--- src/rtl/serial_addsub.sv ---
// serial_addsub: bit/chunk-serial adder/subtractor.
//
// An operation is requested with start while idle. The operands are latched and the result is
// produced one CHUNK-bit slice per clock, LSB slice first, with the carry rippled between
// slices in a register. After N = WIDTH/CHUNK slices the block returns to idle and pulses
// done for one cycle; sum, c_out and ovf are valid in that cycle and hold afterwards.
//
// Parameters:
//   WIDTH  operand/result width in bits (>= 2)
//   CHUNK  bits processed per clock; must divide WIDTH exactly
//
// Ports:
//   clk    clock, all state updates on the rising edge
//   rst    synchronous active-high reset
//   start  begin an operation (ignored while busy)
//   a, b   operands, sampled with start
//   c_in   carry in for add, sampled with start (ignored for subtract)
//   sub    0: a + b + c_in, 1: a - b; sampled with start
//   sum    registered result (partial bits may change while busy)
//   c_out  registered carry out of the MSB (subtract: 1 = no borrow)
//   ovf    registered two's-complement overflow
//   busy   operation in progress
//   done   one-cycle pulse, result valid

module serial_addsub #(
  parameter int unsigned WIDTH = 8,
  parameter int unsigned CHUNK = 1
) (
  input  logic             clk,
  input  logic             rst,
  input  logic             start,
  input  logic [WIDTH-1:0] a,
  input  logic [WIDTH-1:0] b,
  input  logic             c_in,
  input  logic             sub,
  output logic [WIDTH-1:0] sum,
  output logic             c_out,
  output logic             ovf,
  output logic             busy,
  output logic             done
);

  localparam int unsigned N    = WIDTH / CHUNK;
  localparam int unsigned CntW = (N > 1) ? $clog2(N) : 1;
  localparam int unsigned IdxW = $clog2(WIDTH);
  localparam logic [CntW-1:0] LastCnt = CntW'(N - 1);

  typedef enum logic [0:0] {StIdle, StRun} state_e;

  state_e state_q, state_d;

  // Latched operands stay constant for the whole operation; slices are picked by the counter.
  logic [WIDTH-1:0] a_q;
  logic [WIDTH-1:0] b_q;
  logic             carry_q;
  logic [CntW-1:0]  cnt_q;
  logic [WIDTH-1:0] sum_q;
  logic             c_out_q;
  logic             ovf_q;
  logic             done_q;

  logic [IdxW-1:0]  slice_lsb;
  logic [CHUNK-1:0] a_slice;
  logic [CHUNK-1:0] b_slice;
  logic [CHUNK-1:0] slice_sum;
  logic             slice_cout;
  logic             slice_cmsb;
  logic             last_slice;

  assign slice_lsb  = IdxW'(cnt_q * CHUNK);
  assign a_slice    = a_q[slice_lsb +: CHUNK];
  assign b_slice    = b_q[slice_lsb +: CHUNK];
  assign last_slice = (cnt_q == LastCnt);

  // Ripple-carry add of one slice. slice_cmsb is the carry into the slice's top bit, which on
  // the last slice is the carry into bit WIDTH-1 needed for the overflow flag.
  always_comb begin
    logic ripple;
    ripple     = carry_q;
    slice_cmsb = carry_q;
    slice_sum  = '0;
    for (int i = 0; i < CHUNK; i++) begin
      if (i == CHUNK - 1) begin
        slice_cmsb = ripple;
      end
      slice_sum[i] = a_slice[i] ^ b_slice[i] ^ ripple;
      ripple       = (a_slice[i] & b_slice[i]) | (ripple & (a_slice[i] ^ b_slice[i]));
    end
    slice_cout = ripple;
  end

  // State register.
  always_ff @(posedge clk) begin
    if (rst) begin
      state_q <= StIdle;
    end else begin
      state_q <= state_d;
    end
  end

  // Next-state logic.
  always_comb begin
    state_d = state_q;
    unique case (state_q)
      StIdle:  if (start) state_d = StRun;
      StRun:   if (last_slice) state_d = StIdle;
      default: state_d = StIdle;
    endcase
  end

  // Datapath registers.
  always_ff @(posedge clk) begin
    if (rst) begin
      a_q     <= '0;
      b_q     <= '0;
      carry_q <= 1'b0;
      cnt_q   <= '0;
      sum_q   <= '0;
      c_out_q <= 1'b0;
      ovf_q   <= 1'b0;
      done_q  <= 1'b0;
    end else begin
      done_q <= 1'b0;
      unique case (state_q)
        StIdle: begin
          if (start) begin
            // Subtract as a + ~b + 1.
            a_q     <= a;
            b_q     <= b ^ {WIDTH{sub}};
            carry_q <= sub ? 1'b1 : c_in;
            cnt_q   <= '0;
          end
        end
        StRun: begin
          sum_q[slice_lsb +: CHUNK] <= slice_sum;
          carry_q                   <= slice_cout;
          cnt_q                     <= cnt_q + 1'b1;
          if (last_slice) begin
            c_out_q <= slice_cout;
            ovf_q   <= slice_cmsb ^ slice_cout;
            done_q  <= 1'b1;
          end
        end
        default: ;
      endcase
    end
  end

  // Outputs.
  always_comb begin
    busy  = (state_q == StRun);
    done  = done_q;
    sum   = sum_q;
    c_out = c_out_q;
    ovf   = ovf_q;
  end

endmodule
--- config.mk ---
export PLATFORM = ihp-sg13g2
export DESIGN_NAME = serial_addsub
export DESIGN_NICKNAME = d
export VERILOG_FILES = /design/src/rtl/serial_addsub.sv
export SDC_FILE = /design/constraint.sdc
export NUM_CORES = 1
export LEC_CHECK = 0
export BUFFER_PORTS_ARGS = -buffer_cell sg13g2_buf_2
export CORE_ASPECT_RATIO = 0.5
export CORE_MARGIN = 35
export CORE_UTILIZATION = 30
export CTS_CLUSTER_DIAMETER = 150
export CTS_CLUSTER_SIZE = 8
export DETAILED_ROUTE_END_ITERATION = 6
export PLACE_DENSITY = 0.53
export SLEW_MARGIN = 5
export SYNTH_ARGS = -nofsm -noshare
export SYNTH_HDL_FRONTEND = slang
export SYNTH_SLANG_ARGS = --single-unit
--- constraint.sdc ---
create_clock -name clk -period 2.16 [get_ports clk]
set_input_delay 0.108 -clock clk [delete_from_list [all_inputs] [get_ports clk]]
set_output_delay 0.108 -clock clk [all_outputs]
set_load 0.1 [all_outputs]
==> results of run 1 <==
## power by group through the flow
stage               Sequential (µW)  Combinational, µW  Clock, µW
detailed placement              856                124          0
CTS                             849                124        478
global placement                856                122          0
floorplan                       864               81.9          0
finish                          849                123        465
global route                    851                137        499
## metrics by stage
step	std cells	instance area [µm²]	utilization
final	249	3670	0.380
after floorplan	207	3250	-
after global placement	240	3450	0.358
after CTS	249	3670	0.380
after global routing	249	3670	0.380
after detailed placement	240	3450	0.358
## logic make-up (layout without fill, tap and decap cells)
group | after synthesis | count (layout) | synth area share
xor gates and xnor gates | 10 | 10 | 0.0480
AOI/OAI and AO/OA | 36 | 36 | 0.110
other | 1 | 32 | 0.00240
buffers and inverters | 16 | 58 | 0.0666
muxes | 7 | 7 | 0.0552
and+or+nand+nor | 74 | 74 | 0.199
DFF | 32 | 32 | 0.519
## registers in the layout (all words and copies together), names as in the netlist
signal / cells
ovf: 1
a_q: 8
sum: 8
carry_q: 1
b_q: 8
busy: 1
done: 1
cnt_q: 3
c_out: 1
## layer usage
metal   wire, µm  share of wire
Metal2      3230           0.56
Metal3      2540           0.44
Metal4        24         0.0041
Metal5         0              0
## synthesized netlist by cell type
master	number
sg13g2_nor3_1	17
sg13g2_buf_16	2
sg13g2_nand2_1	20
sg13g2_inv_1	4
sg13g2_a21oi_1	21
sg13g2_inv_2	2
sg13g2_o21ai_1	14
sg13g2_a221oi_1	1
sg13g2_nand3_1	3
sg13g2_buf_1	7
sg13g2_xor2_1	8
sg13g2_dfrbpq_1	32
sg13g2_nand3b_1	1
sg13g2_buf_8	1
sg13g2_nor4_2	1
sg13g2_mux4_1	2
sg13g2_xnor2_1	2
sg13g2_nand2b_1	1
sg13g2_or2_1	1
sg13g2_nor2b_1	2
sg13g2_and2_1	1
sg13g2_tiehi	1
sg13g2_nor2_1	27
sg13g2_mux2_1	5
## tightest hold or removal path, stage by stage
cell and delay [ns]:
sg13g2_buf_2 0.06, sg13g2_nand2_1 0.03, sg13g2_a21oi_1 0.05
## final timing paths
path,startpoint,endpoint,slack (ns)
worst min-delay path,a[1],a_q[1],0.11
worst max register to register,cnt_q[0],sum[6],0.69
worst min register to register,a_q[2],a_q[2],0.30
worst max-delay path,cnt_q[0],sum[6],0.69
## area by class of cell
class | count | area share
inverters | 6 | 0.00990
multi-input cells | 127 | 0.340
tie cells | 32 | 0.0634
clock buffers | 9 | 0.0579
flip-flops and latches | 32 | 0.428
repair buffers | 43 | 0.101
## cell usage in the layout (no fill, tap or decap), types with 8 or more instances in the layout
cell type,synthesis,routed
sg13g2_nor2_1,27,27
sg13g2_buf_8,1,9
sg13g2_buf_2,0,32
sg13g2_dfrbpq_1,32,32
sg13g2_tiehi,1,32
sg13g2_buf_1,7,11
sg13g2_o21ai_1,14,14
sg13g2_xor2_1,8,8
sg13g2_a21oi_1,21,21
sg13g2_nand2_1,20,20
sg13g2_nor3_1,17,17
==> metrics.txt, run 1 <==
# TYPE chip_impl_metric gauge
chip_impl_info{name="run_status",value="finished, final reports clean"} 1
chip_impl_metric{name="buffers_plus_inverters_on_the_worst_setup_path",unit=""} 0
chip_impl_metric{name="starting_density",unit=""} 0.314
chip_impl_metric{name="worst_max_slew_margin_expressed_relative_to_the_limit",unit=""} 0.874
chip_impl_metric{name="finalMaxSlewViolations",unit=""} 0
chip_impl_metric{name="netSwitchingFraction",unit=""} 0.172
chip_impl_metric{name="clock_skew",unit="ns"} 0.00276
chip_impl_metric{name="synth_sequential_area_ratio",unit=""} 0.519
chip_impl_metric{name="peakVddDrop",unit="V"} 0.00362
chip_impl_metric{name="gpl.final_weighted_congestion",unit=""} 0.486
chip_impl_metric{name="seq_power_share",unit=""} 0.591
chip_impl_info{name="busiest_layer",value="Metal2"} 1
chip_impl_metric{name="grt_util_metal3",unit=""} 0.0441
chip_impl_metric{name="cts_hold_buffers_added",unit=""} 0
chip_impl_metric{name="hold_viol_final",unit=""} 0
chip_impl_metric{name="port_buffers",unit=""} 32
chip_impl_metric{name="worst_hold_path_cells",unit=""} 3
chip_impl_metric{name="critical_path_cell_count",unit=""} 6
chip_impl_metric{name="dr.first_iter.drc_count",unit=""} 27
chip_impl_metric{name="clkLatencyLatePin",unit="ns"} 0.17
chip_impl_metric{name="timing.final.crit_share",unit=""} 0.682
chip_impl_metric{name="coreArea",unit="µm²"} 9630
chip_impl_metric{name="vias",unit=""} 1298
chip_impl_metric{name="critical_path.max_fanout",unit=""} 8
chip_impl_metric{name="die_height",unit="µm"} 141
chip_impl_info{name="timing.setup.critical_path_class",value="flip-flop to flip-flop"} 1
chip_impl_metric{name="global_route.overflow_total",unit=""} 0
chip_impl_metric{name="synthesis.instances",unit=""} 176
chip_impl_metric{name="detail_route.vias_per_cell",unit=""} 5.21
chip_impl_metric{name="final.setup.worst_slack",unit="ns"} 0.686
chip_impl_metric{name="average_wire_per_cell_in_the_routed_design",unit="µm"} 23.2
chip_impl_metric{name="synth_area",unit="µm²"} 3020
chip_impl_metric{name="synth_cell_types",unit=""} 24
chip_impl_metric{name="combinationalPowerShare",unit=""} 0.086
chip_impl_metric{name="cts-htree-levels",unit=""} 3
chip_impl_info{name="largest_cells_by_area_after_synthesis",value="sg13g2_dfrbpq_1 (52%), sg13g2_nor2_1 (6.5%), sg13g2_a21oi_1 (6.3%), sg13g2_nor3_1 (5.1%), sg13g2_nand2_1 (4.8%)"} 1
chip_impl_metric{name="rows",unit=""} 18
chip_impl_metric{name="synthesis_warning_total",unit=""} 1
chip_impl_metric{name="grt_first_pass_wirelength",unit="µm"} 9010
chip_impl_metric{name="cts.sink_count",unit=""} 32
chip_impl_metric{name="drc_errors",unit=""} 0
chip_impl_metric{name="finish.net_count",unit=""} 272
chip_impl_metric{name="max_freq",unit="MHz"} 678
chip_impl_metric{name="dr.pass1.iters",unit=""} 4
chip_impl_metric{name="max_cap_viol_count",unit=""} 0
chip_impl_metric{name="clock_transition_at_path_regs",unit="ns"} 0.02
chip_impl_metric{name="antenna_found_initial",unit=""} 0
chip_impl_metric{name="n_fill_cell",unit=""} 620
chip_impl_metric{name="hpwlAfterDp",unit="µm"} 4760
chip_impl_metric{name="floorplan.io_pins",unit=""} 33
chip_impl_metric{name="multi_input_area",unit="µm²"} 1250
chip_impl_metric{name="worst-endpoint-arrival",unit="ns"} 1.51
chip_impl_info{name="root_buffer",value="sg13g2_buf_8"} 1
chip_impl_metric{name="cts_setup_buffers",unit=""} 0
chip_impl_info{name="unrepaired_setup_endpoints_after_global_routing",value="false"} 1
chip_impl_metric{name="critical-path-max-stage-delay",unit="ns"} 0.30
chip_impl_info{name="timing.critical_path.mode_cell",value="sg13g2_xnor2_1"} 1
chip_impl_metric{name="die_width",unit="µm"} 212
chip_impl_metric{name="worst_r2r_path_depth",unit=""} 6
chip_impl_metric{name="setup_viol",unit=""} 0
chip_impl_metric{name="hold_slack",unit="ns"} 0.111
chip_impl_metric{name="netlist.area_leader.share",unit=""} 0.519
chip_impl_metric{name="tot_gr_track_use",unit=""} 0.0271
chip_impl_metric{name="finalWirelength",unit="µm"} 5790
chip_impl_metric{name="power-per-cell-area",unit="nW/µm²"} 392
chip_impl_info{name="worst_hold_path_type",value="input port to flip-flop"} 1
chip_impl_metric{name="areaGrowthSynthToFinish",unit="%"} 21.2
chip_impl_metric{name="synth_seq_cells",unit=""} 32
chip_impl_metric{name="grt_start_max_net_pins",unit=""} 9
chip_impl_info{name="cts_tree",value="built"} 1
chip_impl_metric{name="clockBufferDepth",unit=""} 2
chip_impl_metric{name="fanout_violations",unit=""} 0
chip_impl_metric{name="final.setup.tns",unit="ns"} 0
chip_impl_metric{name="power.leakage",unit="µW"} 0.387
chip_impl_metric{name="worst_pin_slew",unit="ns"} 0.316
chip_impl_metric{name="synth.avg_cell_area",unit="µm²"} 17.2
chip_impl_metric{name="cts-buffers-inserted",unit=""} 9
chip_impl_metric{name="pre_cts_ws",unit="ns"} 0.657
chip_impl_info{name="yosysTopAreaCell",value="sg13g2_dfrbpq_1"} 1
chip_impl_metric{name="cts_resized",unit=""} 0
chip_impl_metric{name="switching_power",unit="µW"} 247
chip_impl_metric{name="worstPathRequired",unit="ns"} 2.19
chip_impl_metric{name="antenna_fix_cells",unit=""} 0
chip_impl_metric{name="drt.antenna.violating_nets",unit=""} 0
chip_impl_metric{name="register_area",unit="µm²"} 1570
chip_impl_info{name="crit_path_top_delay_cell",value="sg13g2_dfrbpq_1"} 1
chip_impl_metric{name="grt_pass1_vias",unit=""} 1417
chip_impl_info{name="path_delay_family",value="XOR/XNOR gates"} 1
chip_impl_metric{name="p_total",unit="µW"} 1440
chip_impl_info{name="cp-end-kind",value="flip-flop"} 1
chip_impl_metric{name="final_period_minus_worst_setup_slack",unit="ns"} 1.47
chip_impl_metric{name="p_int",unit="µW"} 1190
chip_impl_metric{name="drive_above_1_share",unit=""} 0.177
chip_impl_metric{name="design.die.area",unit="µm²"} 29900
chip_impl_metric{name="clockPowerShare",unit=""} 0.323
chip_impl_metric{name="tap-cell-count",unit=""} 0
chip_impl_info{name="worst_setup_path_start_kind",value="flip-flop"} 1
chip_impl_info{name="cp_cell_sequence",value="mux2_1 -> nor3_1 -> nor4_2 -> xnor2_1 -> xnor2_1 -> a21oi_1"} 1
chip_impl_metric{name="globalRoutemetal4Util",unit=""} 0
chip_impl_metric{name="global_route.usage.metal2",unit=""} 0.0669
Power figures use the tool's default switching activity.
==> run 2: changes to the inputs <==
Settings changed: PLACE_DENSITY 0.53 to 0.55.
Clock period 2.16 ns to 1.2 ns, I/O delays scaled along.
==> run 2 against run 1 <==
Compared with the run above: setup slack lost 0.62 ns; register-to-register slack lost 0.62 ns; critical path depth is the same; total power grew 88%; clock skew grew 0.00053 ns; design area grew 5.2%; worst hold slack lost 0.050 ns; wire length grew 3.1%; sequential share of layout area shrank 2.0 points; via count grew 4.3%; combinational power grew 110%; count of clock-buffer cells in the layout grew 6; critical path type unchanged; largest power group unchanged.
==> metrics.txt, run 2 (synthesis gave the netlist of run 1 again) <==
# TYPE chip_impl_metric gauge
chip_impl_metric{name="critical-path-max-stage-delay",unit="ns"} 0.22
chip_impl_metric{name="grt_start_max_net_pins",unit=""} 9
chip_impl_metric{name="antenna_found_initial",unit=""} 0
chip_impl_metric{name="final_period_minus_worst_setup_slack",unit="ns"} 1.13
chip_impl_metric{name="netSwitchingFraction",unit=""} 0.175
chip_impl_info{name="cts_tree",value="built"} 1
chip_impl_metric{name="metal3WireLength",unit="µm"} 2780
chip_impl_metric{name="hold_slack",unit="ns"} 0.0609
chip_impl_metric{name="clock_skew",unit="ns"} 0.00329
chip_impl_metric{name="floorplan.io_pins",unit=""} 33
chip_impl_metric{name="cts.sink_count",unit=""} 32
chip_impl_info{name="root_buffer",value="sg13g2_buf_8"} 1
chip_impl_metric{name="critical_path.max_fanout",unit=""} 8
chip_impl_metric{name="worst_max_slew_margin_expressed_relative_to_the_limit",unit=""} 0.871
chip_impl_metric{name="cts-htree-levels",unit=""} 3
chip_impl_info{name="unrepaired_setup_endpoints_after_global_routing",value="true"} 1
chip_impl_metric{name="design.die.area",unit="µm²"} 29900
chip_impl_metric{name="hold_viol_final",unit=""} 0
chip_impl_metric{name="rows",unit=""} 18
chip_impl_metric{name="max_cap_viol_count",unit=""} 0
chip_impl_metric{name="global_route.overflow_total",unit=""} 0
chip_impl_metric{name="clockBufferDepth",unit=""} 2
chip_impl_metric{name="power-per-cell-area",unit="nW/µm²"} 700
chip_impl_metric{name="max_freq",unit="MHz"} 886
chip_impl_metric{name="finish.net_count",unit=""} 283
chip_impl_metric{name="combinationalPowerShare",unit=""} 0.095
chip_impl_metric{name="power.leakage",unit="µW"} 0.376
chip_impl_metric{name="die_width",unit="µm"} 212
chip_impl_info{name="cp_cell_sequence",value="buf_2 -> mux4_1 -> mux2_2 -> xnor2_1 -> buf_8 -> a21oi_1"} 1
chip_impl_metric{name="areaGrowthSynthToFinish",unit="%"} 27.6
chip_impl_metric{name="drive_above_1_share",unit=""} 0.203
chip_impl_metric{name="gpl.final_weighted_congestion",unit=""} 0.488
chip_impl_metric{name="clkLatencyLatePin",unit="ns"} 0.17
chip_impl_metric{name="hpwlAfterDp",unit="µm"} 4860
chip_impl_metric{name="detailed_place.area",unit="µm²"} 3550
chip_impl_metric{name="setup_viol",unit=""} 0
chip_impl_metric{name="vias",unit=""} 1354
chip_impl_info{name="crit_path_top_delay_cell",value="sg13g2_dfrbpq_2"} 1
chip_impl_metric{name="coreArea",unit="µm²"} 9630
chip_impl_info{name="most-common-layout-cells",value="sg13g2_buf_2 (33), sg13g2_tiehi (32), sg13g2_dfrbpq_1 (30), sg13g2_nor2_1 (27), sg13g2_buf_1 (25)"} 1
chip_impl_metric{name="clockPowerShare",unit=""} 0.339
chip_impl_info{name="most_common_cell_after_layout_fill_and_taps_aside",value="sg13g2_buf_2"} 1
chip_impl_metric{name="final_design_area_no_fill",unit="µm²"} 3860
chip_impl_metric{name="switching_power",unit="µW"} 472
chip_impl_metric{name="die_height",unit="µm"} 141
chip_impl_info{name="cp-end-kind",value="flip-flop"} 1
chip_impl_metric{name="routed-wl-metal4",unit="µm"} 19
chip_impl_metric{name="drt.antenna.violating_nets",unit=""} 0
chip_impl_metric{name="timing.final.crit_share",unit=""} 0.941
chip_impl_metric{name="tap-cell-count",unit=""} 0
chip_impl_metric{name="dr.first_iter.drc_count",unit=""} 54
chip_impl_metric{name="finalMaxSlewViolations",unit=""} 0
chip_impl_metric{name="tot_gr_track_use",unit=""} 0.0279
chip_impl_metric{name="worst-endpoint-arrival",unit="ns"} 1.17
chip_impl_metric{name="worst_pin_slew",unit="ns"} 0.323
chip_impl_metric{name="r2r_slack",unit="ns"} 0.07
chip_impl_metric{name="p_int",unit="µW"} 2220
chip_impl_metric{name="peakVddDrop",unit="V"} 0.00515
chip_impl_info{name="worst_hold_path_type",value="input port to flip-flop"} 1
chip_impl_info{name="path_delay_family",value="multiplexers"} 1
chip_impl_metric{name="grt_first_pass_wirelength",unit="µm"} 9240
chip_impl_metric{name="wl_metal2",unit="µm"} 3170
chip_impl_metric{name="average_wire_per_cell_in_the_routed_design",unit="µm"} 22.4
chip_impl_metric{name="worstPathRequired",unit="ns"} 1.24
chip_impl_metric{name="starting_density",unit=""} 0.314
chip_impl_metric{name="seq_power_share",unit=""} 0.567
chip_impl_metric{name="clock_transition_at_path_regs",unit="ns"} 0.03
chip_impl_metric{name="buffers_plus_inverters_on_the_worst_setup_path",unit=""} 2
chip_impl_metric{name="dr.pass1.iters",unit=""} 4
chip_impl_info{name="worst_setup_path_start_kind",value="flip-flop"} 1
chip_impl_metric{name="finalWirelength",unit="µm"} 5970
chip_impl_info{name="run_status",value="finished, final reports clean"} 1
chip_impl_metric{name="port_buffers",unit=""} 32
chip_impl_metric{name="antenna_fix_cells",unit=""} 0
chip_impl_metric{name="cts-buffers-inserted",unit=""} 9
chip_impl_metric{name="grt_pass1_vias",unit=""} 1477
chip_impl_metric{name="fanout_violations",unit=""} 0
chip_impl_metric{name="cts_hold_buffers_added",unit=""} 0
chip_impl_metric{name="drc_errors",unit=""} 0
chip_impl_metric{name="detail_route.vias_per_cell",unit=""} 5.09
chip_impl_info{name="timing.setup.critical_path_class",value="flip-flop to flip-flop"} 1
-- run 2: changes by cell type in the layout (fill, tap and decap cells not counted) --
cell and change:
sg13g2_mux2_1 -1, sg13g2_dfrbpq_2 +2, sg13g2_a21oi_1 -1, sg13g2_buf_2 +1, sg13g2_nor3_1 -3, sg13g2_buf_1 +14, sg13g2_nor3_2 +3, sg13g2_buf_8 +2
sg13g2_a21oi_2 +1, sg13g2_mux2_2 +1, sg13g2_dfrbpq_1 -2
-- run 2: area by class of cell --
class	instances	area (µm²)
clock buffers	15	256
inverters	6	36.3
fillers	624	5780
tie cells	32	232
repair buffers	54	484
multi-input cells	127	1280
flip-flops and latches	32	1570
-- run 2: path summary, 6_finish.rpt --
check | from | to | cells after the start
min reg2reg | a_q[0] | a_q[0] | 2
max reg2reg | cnt_q[0] | sum[5] | 6
min | a[3] | a_q[3] | 3
max | cnt_q[0] | sum[5] | 6
-- run 2: layer usage --
layer   GRT usage  share of wire  vias up
Metal1          -              -      773
Metal4          0         0.0032        0
Metal2     0.0648           0.53      574
Metal3     0.0486           0.47        7
Metal5          0              0        -
-- run 2: repair_timing --
action	in CTS	in global routing
pin swaps	1	3
setup endpoints to repair	8	9
resized for setup	0	5
setup buffers	1	0
-- run 2: through the flow --
step,setup TNS [ns],worst slack (ns),utilization,power [µW],cells
after floorplan,-0.386,-0.0483,-,1700,207
after global placement,-0.454,-0.0577,0.368,1770,250
after detailed placement,-0.762,-0.107,0.368,1770,250
after CTS,0,0.0480,0.397,2720,266
after global routing,-0.0370,-0.00846,0.400,2790,266
final,0,0.0707,0.400,2700,266
-- run 2: power by group through the flow --
stage | Combinational (µW) | Clock (µW) | Sequential, µW
after global placement | 230 | 0 | 1540
final | 255 | 913 | 1530
after floorplan | 148 | 0 | 1560
after global routing | 281 | 975 | 1530
after detailed placement | 233 | 0 | 1540
after CTS | 256 | 934 | 1530
-- run 2: worst min-delay path, cell delays in order --
cell and delay (ns):
sg13g2_buf_2 0.06, sg13g2_nand2_1 0.03, sg13g2_a21oi_1 0.05
==> run 3: changes to the inputs <==
Settings changed: BUFFER_PORTS_ARGS -buffer_cell sg13g2_buf_2 to default, DONT_BUFFER_PORTS from default to 1, PLACE_DENSITY 0.55 to 0.51.
==> run 3 against run 2 <==
Compared with the run above: largest cell class unchanged; count of clock-buffer cells in the layout unchanged; sequential cell count is the same; non-clock buffer count is 16 lower; setup slack got worse by 0.021 ns; fmax is 1.8% lower; sequential share of layout area grew 1.0 points; global-route usage shrank 0.055 points.
==> metrics.txt, run 3 (synthesis gave the netlist of run 1 again) <==
# TYPE chip_impl_metric gauge
chip_impl_metric{name="die_height",unit="µm"} 141
chip_impl_metric{name="power-per-cell-area",unit="nW/µm²"} 714
chip_impl_metric{name="antenna_found_initial",unit=""} 0
chip_impl_metric{name="final_design_area_no_fill",unit="µm²"} 3760
chip_impl_metric{name="worst_max_slew_margin_expressed_relative_to_the_limit",unit=""} 0.828
chip_impl_metric{name="netSwitchingFraction",unit=""} 0.175
chip_impl_metric{name="tot_gr_track_use",unit=""} 0.0274
chip_impl_metric{name="hpwlAfterDp",unit="µm"} 4580
chip_impl_info{name="most_common_cell_after_layout_fill_and_taps_aside",value="sg13g2_buf_1"} 1
chip_impl_metric{name="hold_viol_final",unit=""} 0
chip_impl_metric{name="antenna_fix_cells",unit=""} 0
chip_impl_metric{name="drt.antenna.violating_nets",unit=""} 0
chip_impl_metric{name="final_period_minus_worst_setup_slack",unit="ns"} 1.15
chip_impl_metric{name="hold_slack",unit="ns"} 0.00925
chip_impl_info{name="cp-end-kind",value="flip-flop"} 1
chip_impl_metric{name="routed-wl-metal4",unit="µm"} 25
chip_impl_metric{name="clkLatencyLatePin",unit="ns"} 0.17
chip_impl_metric{name="grt_start_max_net_pins",unit=""} 22
chip_impl_info{name="run_status",value="finished, final reports clean"} 1
chip_impl_metric{name="max_freq",unit="MHz"} 870
chip_impl_metric{name="drive_above_1_share",unit=""} 0.108
chip_impl_info{name="timing.hold.worst.start",value="a[5]"} 1
chip_impl_metric{name="coreArea",unit="µm²"} 9630
chip_impl_metric{name="finalWirelength",unit="µm"} 5990
chip_impl_metric{name="gpl.final_weighted_congestion",unit=""} 0.485
chip_impl_metric{name="detailed_place.area",unit="µm²"} 3270
chip_impl_info{name="crit-reg2reg-launch",value="cnt_q[0]"} 1
chip_impl_metric{name="rows",unit=""} 18
chip_impl_metric{name="drc_errors",unit=""} 0
chip_impl_metric{name="finalMaxSlewViolations",unit=""} 0
chip_impl_metric{name="tap-cell-count",unit=""} 0
chip_impl_metric{name="grt_pass1_vias",unit=""} 1443
chip_impl_metric{name="peakVddDrop",unit="V"} 0.00292
chip_impl_metric{name="clockBufferDepth",unit=""} 2
chip_impl_metric{name="p_int",unit="µW"} 2220
chip_impl_metric{name="floorplan.io_pins",unit=""} 33
chip_impl_metric{name="port_buffers",unit=""} 0
chip_impl_info{name="unrepaired_setup_endpoints_after_global_routing",value="true"} 1
chip_impl_metric{name="combinationalPowerShare",unit=""} 0.091
chip_impl_info{name="root_buffer",value="sg13g2_buf_8"} 1
chip_impl_info{name="most-common-layout-cells",value="sg13g2_buf_1 (33), sg13g2_tiehi (32), sg13g2_dfrbpq_1 (30), sg13g2_nor2_1 (26), sg13g2_nand2_1 (20)"} 1
chip_impl_metric{name="starting_density",unit=""} 0.314
chip_impl_metric{name="finish.net_count",unit=""} 267
chip_impl_metric{name="cts-buffers-inserted",unit=""} 9
chip_impl_metric{name="vias",unit=""} 1329
chip_impl_metric{name="seq_power_share",unit=""} 0.568
chip_impl_info{name="timing.setup.critical_path_class",value="flip-flop to flip-flop"} 1
chip_impl_metric{name="cts-htree-levels",unit=""} 3
chip_impl_metric{name="cts.sink_count",unit=""} 32
chip_impl_metric{name="wl_metal2",unit="µm"} 3310
chip_impl_metric{name="setup_viol",unit=""} 0
chip_impl_metric{name="worstPathRequired",unit="ns"} 1.24
chip_impl_metric{name="grt_first_pass_wirelength",unit="µm"} 9170
chip_impl_metric{name="fanout_violations",unit=""} 0
chip_impl_info{name="startpoint",value="cnt_q[0]"} 1
chip_impl_metric{name="clock_transition_at_path_regs",unit="ns"} 0.02
chip_impl_metric{name="metal3WireLength",unit="µm"} 2650
chip_impl_metric{name="timing.final.crit_share",unit=""} 0.958
chip_impl_info{name="cts_tree",value="built"} 1
chip_impl_metric{name="switching_power",unit="µW"} 471
chip_impl_metric{name="detail_route.vias_per_cell",unit=""} 5.32
chip_impl_metric{name="clockPowerShare",unit=""} 0.340
chip_impl_metric{name="die_width",unit="µm"} 212
chip_impl_metric{name="worst-endpoint-arrival",unit="ns"} 1.19
chip_impl_metric{name="global_route.overflow_total",unit=""} 0
chip_impl_metric{name="worst_pin_slew",unit="ns"} 0.432
chip_impl_metric{name="max_cap_viol_count",unit=""} 0
chip_impl_info{name="worst_hold_path_type",value="input port to flip-flop"} 1
chip_impl_metric{name="dr.first_iter.drc_count",unit=""} 41
chip_impl_metric{name="clock_skew",unit="ns"} 0.00213
chip_impl_metric{name="dr.pass1.iters",unit=""} 4
chip_impl_metric{name="design.die.area",unit="µm²"} 29900
chip_impl_info{name="worst_setup_path_start_kind",value="flip-flop"} 1
chip_impl_metric{name="average_wire_per_cell_in_the_routed_design",unit="µm"} 24.0
chip_impl_metric{name="critical_path.max_fanout",unit=""} 8
chip_impl_metric{name="power.leakage",unit="µW"} 0.378
chip_impl_metric{name="areaGrowthSynthToFinish",unit="%"} 24.5
==> run 3: power groups by stage <==
stage	combinational, µW	clock [µW]	sequential (µW)
after floorplan	148	0	1560
after global placement	192	0	1540
after detailed placement	194	0	1540
after CTS	218	936	1530
after global routing	272	970	1530
final	245	915	1530
==> run 3: final cells by class <==
class,instances,area (µm²)
Timing Repair Buffer,38,368
Inverter,6,36.3
Sequential cell,32,1570
Fill cell,641,5870
Multi-Input combinational cell,127,1300
Tie cell,32,232
Clock buffer,15,256
==> run 3: final timing paths <==
kind	to	slack, ns	cells past startpoint
setup reg to reg	sum[0]	0.05	7
hold / removal	a_q[5]	0.009	2
setup / recovery	sum[0]	0.05	7
hold reg to reg	a_q[4]	0.30	2
==> run 3: metrics by stage <==
stage	util	setup slack [ns]	total power [µW]	std cells	setup TNS (ns)
4_1_cts	0.380	0.00628	2680	245	0
3_3_place_gp	0.340	0.0430	1730	222	0
3_5_place_dp	0.340	0.0168	1730	222	0
5_1_grt	0.391	-0.0546	2770	250	-0.276
6_report	0.391	0.0501	2690	250	0
2_1_floorplan	-	-0.0483	1700	207	-0.386
==> run 3: critical path: stages, from the launching register on <==
cell	delay (ns)
sg13g2_dfrbpq_2	0.22
sg13g2_mux2_1	0.16
sg13g2_nor3_2	0.04
sg13g2_nor4_2	0.18
sg13g2_xnor2_1	0.13
sg13g2_xnor2_1	0.13
sg13g2_buf_8	0.12
sg13g2_a21oi_1	0.05
==> run 3: per-layer routing <==
metal   share of wire  up-vias  track usage
Metal1              -      733            -
Metal2           0.55      588       0.0667
Metal3           0.44        8       0.0452
Metal4         0.0042        0            0
Metal5              0        -            0
==> run 3: what timing repair did <==
action                                  4_1_cts  5_1_grt
hold endpoints to repair                     21        0
endpoints found under the setup margin        0       11
hold buffers                                  8        0
setup buffers                                 0        1
resized for setup                             0       12
